[config.mk]
export PLATFORM = ihp-sg13g2
export DESIGN_NAME = updi_instr_engine
export DESIGN_NICKNAME = d
export VERILOG_FILES = /design/src/rtl/updi_instr_engine.sv
export SDC_FILE = /design/constraint.sdc
export NUM_CORES = 1
export LEC_CHECK = 0
export ABC_CLOCK_PERIOD_IN_PS = 1960
export BUFFER_PORTS_ARGS = -buffer_cell sg13g2_buf_2
export CORE_ASPECT_RATIO = 0.7
export CORE_MARGIN = 22
export CORE_UTILIZATION = 45
export CTS_BUF_LIST = sg13g2_buf_8 sg13g2_buf_16
export DETAILED_ROUTE_END_ITERATION = 6
export GPL_TIMING_DRIVEN = 1
export PLACE_DENSITY = 0.65
export SETUP_SLACK_MARGIN = 0.1
export SYNTH_ARGS = -nofsm -noshare
export SYNTH_HDL_FRONTEND = slang
export SYNTH_SLANG_ARGS = --single-unit
export TNS_END_PERCENT = 1
[constraint.sdc]
create_clock -name clk -period 1.96 [get_ports clk]
set_input_delay 0.392 -clock clk [delete_from_list [all_inputs] [get_ports clk]]
set_output_delay 0.392 -clock clk [all_outputs]
set_load 0.02 [all_outputs]
[src/rtl/updi_instr_engine.sv]
// UPDI instruction engine: runs LDCS/STCS/BREAK command sequences over a PHY byte FIFO pair,
// checks the single-wire echo of every sent byte and returns one response per command.
module updi_instr_engine #(
  parameter int TIMEOUT_CLK = 100000
) (
  input  logic       clk,
  input  logic       rst,
  input  logic       cmd_valid,
  output logic       cmd_ready,
  input  logic [1:0] cmd_op,
  input  logic [3:0] cmd_addr,
  input  logic [7:0] cmd_data,
  output logic       rsp_valid,
  input  logic       rsp_ready,
  output logic [7:0] rsp_data,
  output logic [1:0] rsp_err,
  output logic [7:0] tx_fifo_data,
  output logic       tx_fifo_wr_en,
  input  logic       tx_fifo_full,
  input  logic [7:0] rx_fifo_data,
  output logic       rx_fifo_rd_en,
  input  logic       rx_fifo_empty,
  input  logic       rx_error,
  output logic       double_break_start,
  input  logic       double_break_done
);

  localparam int CNT_W = $clog2(TIMEOUT_CLK + 1);

  typedef enum logic [2:0] {
    S_IDLE,
    S_BREAK_WAIT,
    S_DRAIN,
    S_TX,
    S_ECHO,
    S_RESP,
    S_DONE
  } state_t;

  typedef enum logic [1:0] {
    OP_LDCS  = 2'd0,
    OP_STCS  = 2'd1,
    OP_BREAK = 2'd2,
    OP_RSVD  = 2'd3
  } op_t;

  localparam logic [1:0] ERR_OK      = 2'd0;
  localparam logic [1:0] ERR_ECHO    = 2'd1;
  localparam logic [1:0] ERR_TIMEOUT = 2'd2;
  localparam logic [1:0] ERR_RX      = 2'd3;

  state_t           state;
  op_t              op_q;
  logic [3:0]       addr_q;
  logic [7:0]       data_q;
  logic [1:0]       idx;
  logic [CNT_W-1:0] cnt;

  logic [7:0] sent_byte;
  logic [1:0] last_idx;
  logic       timeout_hit;

  // The same byte table drives the TX FIFO and is the reference for the echo compare.
  // NOTE: every variable assigned in always_comb gets a value on every path; a missing
  // default here would infer a latch.
  always_comb begin
    sent_byte = 8'h55;
    case (idx)
      2'd0:    sent_byte = 8'h55;
      2'd1:    sent_byte = (op_q == OP_LDCS) ? {4'h8, addr_q} : {4'hC, addr_q};
      default: sent_byte = data_q;
    endcase
  end

  assign last_idx    = (op_q == OP_LDCS) ? 2'd1 : 2'd2;
  assign timeout_hit = rx_fifo_empty && (cnt == CNT_W'(TIMEOUT_CLK - 1));

  // FIFO strobes must react to full/empty in the same cycle, so they are decoded from state.
  assign cmd_ready     = (state == S_IDLE);
  assign tx_fifo_data  = (state == S_TX) ? sent_byte : 8'h00;
  assign tx_fifo_wr_en = (state == S_TX) && !tx_fifo_full;
  assign rx_fifo_rd_en = (((state == S_ECHO) || (state == S_RESP)) && !rx_fifo_empty && !rx_error)
                       || ((state == S_DRAIN) && !rx_fifo_empty);

  // NOTE: sequential state uses non-blocking assignments only, so every register in this
  // block samples the pre-edge values of the others.
  always_ff @(posedge clk) begin
    if (rst) begin
      state              <= S_IDLE;
      op_q               <= OP_LDCS;
      addr_q             <= 4'h0;
      data_q             <= 8'h00;
      idx                <= 2'd0;
      cnt                <= '0;
      rsp_valid          <= 1'b0;
      rsp_data           <= 8'h00;
      rsp_err            <= ERR_OK;
      double_break_start <= 1'b0;
    end else begin
      double_break_start <= 1'b0;
      case (state)
        S_IDLE: begin
          if (cmd_valid) begin
            op_q     <= op_t'(cmd_op);
            addr_q   <= cmd_addr;
            data_q   <= cmd_data;
            idx      <= 2'd0;
            cnt      <= '0;
            rsp_data <= 8'h00;
            rsp_err  <= ERR_OK;
            case (op_t'(cmd_op))
              OP_LDCS, OP_STCS: state <= S_TX;
              OP_BREAK: begin
                double_break_start <= 1'b1;
                state              <= S_BREAK_WAIT;
              end
              default: begin
                rsp_err   <= ERR_RX;
                rsp_valid <= 1'b1;
                state     <= S_DONE;
              end
            endcase
          end
        end

        // The PHY owns the break timing, so there is no timeout on this wait.
        S_BREAK_WAIT: begin
          if (double_break_done) state <= S_DRAIN;
        end

        // Line garbage after a break is discarded regardless of rx_error.
        S_DRAIN: begin
          if (rx_fifo_empty) begin
            rsp_err   <= ERR_OK;
            rsp_valid <= 1'b1;
            state     <= S_DONE;
          end
        end

        S_TX: begin
          if (!tx_fifo_full) begin
            if (idx == last_idx) begin
              idx   <= 2'd0;
              cnt   <= '0;
              state <= S_ECHO;
            end else begin
              idx <= idx + 2'd1;
            end
          end
        end

        S_ECHO: begin
          if (rx_error) begin
            rsp_err   <= ERR_RX;
            rsp_valid <= 1'b1;
            state     <= S_DONE;
          end else if (!rx_fifo_empty) begin
            cnt <= '0;
            if (rx_fifo_data != sent_byte) begin
              rsp_err   <= ERR_ECHO;
              rsp_valid <= 1'b1;
              state     <= S_DONE;
            end else if (idx == last_idx) begin
              if (op_q == OP_LDCS) begin
                state <= S_RESP;
              end else begin
                rsp_err   <= ERR_OK;
                rsp_valid <= 1'b1;
                state     <= S_DONE;
              end
            end else begin
              idx <= idx + 2'd1;
            end
          end else if (timeout_hit) begin
            rsp_err   <= ERR_TIMEOUT;
            rsp_valid <= 1'b1;
            state     <= S_DONE;
          end else begin
            cnt <= cnt + 1'b1;
          end
        end

        S_RESP: begin
          if (rx_error) begin
            rsp_err   <= ERR_RX;
            rsp_valid <= 1'b1;
            state     <= S_DONE;
          end else if (!rx_fifo_empty) begin
            cnt       <= '0;
            rsp_data  <= rx_fifo_data;
            rsp_err   <= ERR_OK;
            rsp_valid <= 1'b1;
            state     <= S_DONE;
          end else if (timeout_hit) begin
            rsp_err   <= ERR_TIMEOUT;
            rsp_valid <= 1'b1;
            state     <= S_DONE;
          end else begin
            cnt <= cnt + 1'b1;
          end
        end

        // Response held stable; IDLE (and cmd_ready) only follows the handshake edge.
        S_DONE: begin
          if (rsp_ready) begin
            rsp_valid <= 1'b0;
            rsp_data  <= 8'h00;
            rsp_err   <= ERR_OK;
            state     <= S_IDLE;
          end
        end

        default: state <= S_IDLE;
      endcase
    end
  end

endmodule

==> metrics, run 1 <==
post-synthesis sequential area ratio 41.5%; layer with the highest usage Metal2; Crit. End Element flop; f_max 599 MHz; Critical Path RT 2010 ps; DR pass1 iterations 6; starting density of the core 46.7%; PortBufs 52; Worst-Margin Slew 387 ps; post-CTS setup buffers 0; Die ar. 0.0246 sq mm; synthesized cell area 0.00567 sq mm; Hold Path Class flop to flop; CP Launch Point idx[0]; CTS resizes 0; cts hold-fix bufs 0; Final Cycle Share 85.1%; diode count 0; wirelength, routed 12.0 mm; Slew Limit Fails 0; routability cong. 0.484; crit start category flop; Setup Skew 5.14 ps; PwrDens 464 mW/mm^2; die width 178 microns; Global Route Metal4 Usage 0%; TritonCTS clock tree done; Rows 24; Layout area overhead 16.5%; Area after DPL 0.00639 sq mm; Hold Crit Start op_q[0]; DR WL/cell 23.6 microns; most used cell, CP a21oi_1; Peak VDD IR 5.16 mV; vias in the first global route 3141; Vias/cell 5.84; CP peak stage delay 260 ps; main flop type after synthesis dfrbpq_1; crit-path max FO 7; total power 3060 uW; setup TNS 0 ps; worst skew pair latency 170 ps; RSZ-0062 raised after global routing no; Die Height 138 microns; H-tree depth 3; Nets 540; MaxCap Viol Count 0; Tmin final 1670 ps; Cell Chain, Critical Path nor2b_1, mux2_2, a21oi_1, nor3_2, buf_1, nand4_1, a21oi_1; first-pass GRT wire length 19.2 mm; CTS buffer count 9; Metal3 GRT Util 12.5%; slowest cell on the critical path nor3_2; IO Pins 53; share of layout cells above drive strength 1 15.0%; DR vias 2967; Core Region 0.0121 sq mm; max-fanout violation count 0; Slew headroom 84.6%; CP Class flop to flop; post-route ant nets 0; GR Overflow Total 0; Avg Cell Area, Syn 14.3 sq um; global-route usage over all layers 6.78%; CTS Root Cell buf_8; Yosys reg bits 48; status completed; # Taps 0; number of fill cells in the layout 731; final setup vio count 0; CTS sink cnt 48; final hold vios 0; Leak 0.367 uW; Util after Layout 54.3%; DP HPWL 9.55 mm; Worst-path clk slew 30 ps; Arr. time, crit path 1710 ps; Syn Inst Count 395; R2R Path Start idx[0]; 1st-iter DRT viols 149; Synth Warn # 1; GR Metal2 Demand/Resource 14.9%; largest net degree at the start of global routing 9; cell area after layout 0.00660 sq mm; Max clock buf depth 2; initial antenna violation count 0; post-synth cell types 39; drc violations 0
-- worst max-delay path: cells and delay by family (launching register included) --
family	cells	cell delay, ps
AO/OA/AOI/OAI	2	240
AND/OR/NAND/NOR	3	650
flip-flops	1	230
buffers and inverters	1	220
multiplexers	1	200
-- logic make-up after synthesis --
logic type | share of synthesized area [%]
multiplexers | 2.59
flip-flops | 41.5
buffers and inverters | 7.01
AO/OA/AOI/OAI | 19.8
XOR/XNOR | 1.02
other | 0.128
AND/OR/NAND/NOR | 27.9
-- stage by stage --
stage / setup WS (ps) / instances / hold WS, ps
floorplan: 533 / 442 / 275
global placement: 340 / 499 / 291
detailed placement: 318 / 499 / 293
CTS: 313 / 508 / 302
global route: 177 / 508 / 326
finish: 292 / 508 / 297
-- flip-flops by register name (all words and copies together), names as in the netlist --
name,flops
addr_q,4
cnt,17
data_q,8
double_break_start,1
idx,2
op_q,2
rsp_data,8
rsp_err,2
rsp_valid,1
state,3
-- power by group --
group,internal (uW),switching [uW],total [uW]
Clock,338,250,588
Sequential,1480,64.0,1540
Combinational,342,588,930
-- final timing paths --
path | slack [ps] | cells past startpoint | end
worst max-delay path | 290 | 7 | cnt[3]
worst min register to register | 300 | 2 | op_q[0]
worst max register to register | 290 | 7 | cnt[3]
worst min-delay path | 300 | 2 | op_q[0]
-- placed cells by master, fill, tap and decap left out, drive strengths merged --
cell type	Yosys	layout
nor4	5	5
buf	22	88
a22oi	17	17
dfrbpq	48	48
nor2	50	50
or3	2	2
or2	5	5
o21ai	36	36
nor3	13	13
nand3b	7	7
and2	7	7
a21o	7	7
and4	1	1
nand2b	5	5
inv	19	19
nand3	6	6
tiehi	1	48
xor2	2	2
a21oi	50	50
xnor2	2	2
nand4	9	9
or4	1	1
and3	3	3
nand2	45	45
mux2	8	8
nor2b	20	20
a221oi	4	4
-- metal layers --
metal   wire length, microns  vias up  share of wire (%)
Metal5                    13        -               0.11
Metal4                   166       10                1.4
Metal3                  6150       47                 51
Metal2                  5680     1317                 47
Metal1                     -     1593                  -
-- cell usage after synthesis, types with 3 or more instances --
library cell  count  area [sq um]
nand4_1           9          98.0
dfrbpq_1         48          2350
nor4_1            3          32.7
a221oi_1          4          58.1
nor2_2            3          32.7
nand2_1          45           327
nand3b_1          7          88.9
a22oi_1          17           184
nor3_1           11          99.8
or2_1             4          36.3
nor2_1           47           341
nor2b_1          20           181
nand3_1           6          54.4
nand2b_1          5          45.4
a21oi_1          48           435
o21ai_1          36           327
inv_1            18          98.0
buf_8             4          94.3
buf_4             3          43.5
mux2_1            7           127
buf_1            12          87.1
a21o_1            6          76.2
and3_1            3          38.1
and2_1            7          63.5
-- final cells by class --
cell class              count  area (sq um)  share of cell area (%)
multi-input cells         305          2910                    44.1
repair buffers             79           670                    10.1
tie cells                  48           348                    5.28
clock buffers               9           212                    3.22
flip-flops and latches     48          2350                    35.6
inverters                  19           109                    1.65
Note: power is estimated with default switching activity, not from simulation.
==> run 2, diff against run 1 <==
RECOVER_POWER = 25   (was default)
==> metrics, run 2 (synthesized netlist as in run 1, its figures left out) <==
TritonCTS clock tree done; hold path endpoint op_q[0]; Layout area overhead 16.0%; cell area after layout 0.00658 sq mm; Slew headroom 84.1%; DR pass1 iterations 4; Tmin final 1680 ps; Most flops, register cnt; reg2reg setup slack 280 ps; final hold vios 0; hold depth 2; R2R Path End cnt[3]; CTS sink cnt 48; PortBufs 52; internal power 2150 uW; Rows 24; f_max 596 MHz; CP Class flop to flop; largest registers cnt: 17 flops, data_q: 8 flops, rsp_data: 8 flops; post-route ant nets 0; Die Height 138 microns; Final Cycle Share 85.6%; clock share of power 19.2%; Sw Pwr 903 uW; Setup Skew 4.84 ps; switch share 29.5%; Critical Path RT 2010 ps; first-pass GRT wire length 19.2 mm; H-tree depth 3; Nets 540; max reg flops 17; final setup vio count 0; crit-path max FO 7; most used cell, CP a21oi_1; DR WL/cell 23.6 microns; Core Region 0.0121 sq mm; CTS resizes 0; MaxCap Viol Count 0; R2R Path Start idx[0]; worst skew pair latency 170 ps; status completed; starting density of the core 46.7%; CP peak stage delay 260 ps; initial antenna violation count 0; drc violations 0; DP HPWL 9.55 mm; 1st-iter DRT viols 150; DR vias 2956; share of layout cells above drive strength 1 12.4%; combinational group share of total power 30.3%; Max clock buf depth 2; Hold Crit Start op_q[0]; Leak 0.368 uW; Hold Path Class flop to flop; post-CTS setup buffers 0; # Taps 0; die width 178 microns; worst r2r path cells 7; global-route usage over all layers 6.78%; largest net degree at the start of global routing 9; diode count 0; Util after Layout 54.1%; Slew Limit Fails 0; vias in the first global route 3141; cts hold-fix bufs 0; wirelength, routed 12.0 mm; Worst-Margin Slew 400 ps; CTS Root Cell buf_8; routability cong. 0.484; Die ar. 0.0246 sq mm; Reg power frac 50.5%; Arr. time, crit path 1720 ps; IO Pins 53; Vias/cell 5.82; GR Overflow Total 0; setup TNS 0 ps; Peak VDD IR 5.15 mV; PwrDens 465 mW/mm^2; Worst-path clk slew 30 ps; slowest cell on the critical path nor3_2; crit start category flop; max-fanout violation count 0; Cell Chain, Critical Path nor2b_1, mux2_2, a21oi_1, nor3_2, buf_1, nand4_1, a21oi_1; Crit. End Element flop; total power 3060 uW; RSZ-0062 raised after global routing no; most frequent cells in the layout 48 x nor2_1, 48 x a21oi_1, 48 x dfrbpq_1, 48 x tiehi, 45 x nand2_1; CTS buffer count 9; Area after DPL 0.00639 sq mm
==> run 2: cell count changes in the layout (fill, tap and decap cells not counted) <==
cell | previous run | this run
buf_2 | 53 | 41
buf_1 | 26 | 38
nor2_1 | 47 | 48
nor2_2 | 3 | 2
==> run 2: worst max-delay path, delay by kind of cell, from the launching register on <==
kind	cells	cell delay (ps)
flip-flops	1	230
multiplexers	1	200
AO/OA/AOI/OAI	2	230
buffers and inverters	1	220
AND/OR/NAND/NOR	3	650
==> run 2: area by class of cell <==
type | instances | area (sq um)
Inverter | 19 | 109
Timing Repair Buffer | 79 | 648
Clock buffer | 9 | 212
Multi-Input combinational cell | 305 | 2910
Tie cell | 48 | 348
Fill cell | 732 | 5570
Sequential cell | 48 | 2350
==> run 2: worst max-delay path by stage <==
stage	startpoint	to	slack [ps]
finish	idx[0]	cnt[3]	280
CTS	idx[0]	cnt[3]	310
floorplan	rx_fifo_data[4]	idx[0]	530
global route	idx[0]	cnt[3]	180
global placement	idx[0]	cnt[3]	340
detailed placement	rx_fifo_data[4]	idx[0]	320
==> run 2: power by group through the flow <==
stage | Clock (uW) | Sequential [uW] | Combinational [uW]
final | 588 | 1540 | 926
after detailed placement | 0 | 1560 | 920
after floorplan | 0 | 1540 | 712
after global routing | 636 | 1550 | 1020
after CTS | 601 | 1540 | 923
after global placement | 0 | 1560 | 908
==> run 2: through the flow <==
stage               hold WS [ps]  cells  setup WS, ps
floorplan                    275    442           533
global placement             291    499           340
detailed placement           293    499           318
CTS                          302    508           313
global route                 326    508           175
finish                       297    508           283
==> run 2: per-layer routing <==
metal   GRT usage [%]  wire length, microns  share of wire [%]
Metal2           14.9                  5610                 47
Metal3           12.5                  6150                 51
Metal4              0                   215                1.8
Metal5              0                     0                  0
==> run 3, diff against run 2 <==
ABC_AREA = 1   (was default)
PLACE_DENSITY = 0.66   (was 0.65)
SKIP_CTS_REPAIR_TIMING = 1   (was default)
==> metrics, run 3 <==
DR vias 2712; Core Region 0.0113 sq mm; TritonCTS clock tree done; setup TNS 0 ps; status completed; CTS Root Cell buf_8; cell area after layout 0.00629 sq mm; DP HPWL 9.42 mm; largest registers cnt: 17 flops, data_q: 8 flops, rsp_data: 8 flops; die width 174 microns; vias in the first global route 2922; Worst-Margin Slew 398 ps; GR Overflow Total 0; drc violations 0; slowest cell on the critical path dfrbpq_1; ranking of synthesized cells by area dfrbpq_1 44%, nand2_1 8.5%, nor2_1 6.7%, o21ai_1 5.5%, a21oi_1 4.6%; final setup vio count 0; max reg flops 17; routed length on Metal3 5.96 mm; PortBufs 52; Syn Inst Count 393; Slew Limit Fails 0; internal power 2210 uW; first-pass GRT wire length 17.5 mm; most frequent cells in the layout 63 x nand2_1, 50 x nor2_1, 48 x dfrbpq_1, 48 x tiehi, 40 x buf_2; wire length on Metal2 5.27 mm; switch share 31.7%; Die ar. 0.0235 sq mm; 1st-iter DRT viols 129; Vias/cell 5.40; CTS buffer count 9; RSZ-0062 raised after global routing no; Yosys reg bits 48; max-fanout violation count 0; Tmin final 1600 ps; crit start category flop; CTS sink cnt 48; Crit. End Element flop; post-synth cell types 29; most numerous cell in the Yosys netlist nand2_1; worst r2r path cells 13; Metal3 GRT Util 12.9%; Rows 23; worst skew pair latency 180 ps; Arr. time, crit path 1650 ps; Sw Pwr 1030 uW; Nets 534; MaxCap Viol Count 0; Synth top area share 44.2%; CP Class flop to flop; Critical Path RT 2010 ps; f_max 625 MHz; clock share of power 17.8%; hold path endpoint data_q[6]; Die Height 135 microns; Most flops, register cnt; most common cell after layout, fill and taps aside nand2_1; Final Cycle Share 81.7%; Synth Warn # 1; largest net degree at the start of global routing 9; Avg Cell Area, Syn 13.5 sq um; cell taking the most area after synthesis dfrbpq_1; Area after DPL 0.00610 sq mm; hold depth 2; share of layout cells above drive strength 1 17.5%; reg2reg setup slack 360 ps; delay-heaviest family, CP simple AND/OR/NAND/NOR gates; PwrDens 516 mW/mm^2; Setup Skew 3.62 ps; CP peak stage delay 250 ps; Worst-path clk slew 30 ps; final hold vios 0; synthesized cell area 0.00532 sq mm; Hold Path Class flop to flop; wirelength, routed 11.3 mm; Reg power frac 50.1%; combinational group share of total power 32.1%; layer with the highest usage Metal2; most used cell, CP nand2_2; diode count 0; post-synthesis sequential area ratio 44.2%; Metal4 Wirelength 80 microns; R2R Path End cnt[6]; DR pass1 iterations 4; Layout area overhead 18.1%; # Taps 0; post-route ant nets 0; Synth top cells by count 62 x nand2_1, 49 x nor2_1, 48 x dfrbpq_1; global-route usage over all layers 6.66%; initial antenna violation count 0; H-tree depth 3; routability cong. 0.515; GR Metal2 Demand/Resource 13.7%; Slew headroom 84.1%; Cell Chain, Critical Path nand2_2, nand2_1, o21ai_1, nand2_1, nand2_2, a21oi_2, nand2_2, buf_1, nor2_2, inv_1, nor2b_2, nor2_1, nor3_2; Max clock buf depth 2; Hold Crit Start data_q[6]; R2R Path Start idx[0]; Global Route Metal4 Usage 0%; Peak VDD IR 9.49 mV; DR WL/cell 22.5 microns; Leak 0.330 uW; starting density of the core 47.2%; IO Pins 53; Hold WS 294 ps; main flop type after synthesis dfrbpq_1; crit path buf inv count 2; crit-path max FO 7
==> run 3: stage by stage <==
step | instances | power, uW | setup WS [ps] | utilization (%)
after floorplan | 440 | 2420 | 691 | -
after global placement | 493 | 2670 | 408 | 54.2
after detailed placement | 493 | 2680 | 370 | 54.2
after CTS | 502 | 3270 | 400 | 56.1
after global routing | 502 | 3430 | 201 | 55.8
final | 502 | 3240 | 359 | 55.8
==> run 3: area by class of cell <==
class	count	area (sq um)
flip-flops and latches	48	2350
repair buffers	64	537
inverters	46	274
tie cells	48	348
fillers	684	4980
clock buffers	9	212
multi-input cells	287	2560
==> run 3: logic make-up after synthesis <==
| group | share of synthesized area (%) |
|---|---|
| flops | 44.2 |
| compound gates | 13.6 |
| simple gates | 33.9 |
| other cells | 0.136 |
| buf+inv | 7.40 |
| xor+xnor | 0.818 |
==> run 3: tightest hold or removal path: stages, from the launching register on <==
cell and delay [ps]:
dfrbpq_1 170, inv_1 40, a21oi_1 50
==> run 3: worst max path at each step <==
stage | startpoint | to | slack [ps] | depth (start not counted)
2_1_floorplan | rx_fifo_empty | rsp_err[1] | 690 | 10
3_3_place_gp | rx_fifo_empty | state[1] | 410 | 9
3_5_place_dp | rx_fifo_empty | state[1] | 370 | 9
4_1_cts | state[1] | cnt[6] | 400 | 13
5_1_grt | idx[1] | cnt[7] | 200 | 14
6_report | idx[0] | cnt[6] | 360 | 13
==> run 3: metal layers <==
| metal | share of wire (%) | vias to the layer above |
|---|---|---|
| Metal1 | - | 1492 |
| Metal2 | 47 | 1195 |
| Metal3 | 53 | 25 |
| Metal4 | 0.71 | 0 |
| Metal5 | 0 | - |
==> run 3: power groups by stage <==
stage	Sequential, uW	Clock, uW	Combinational (uW)
after global placement	1640	0	1030
after global routing	1640	630	1160
final	1630	577	1040
after floorplan	1630	0	785
after detailed placement	1640	0	1040
after CTS	1630	596	1050
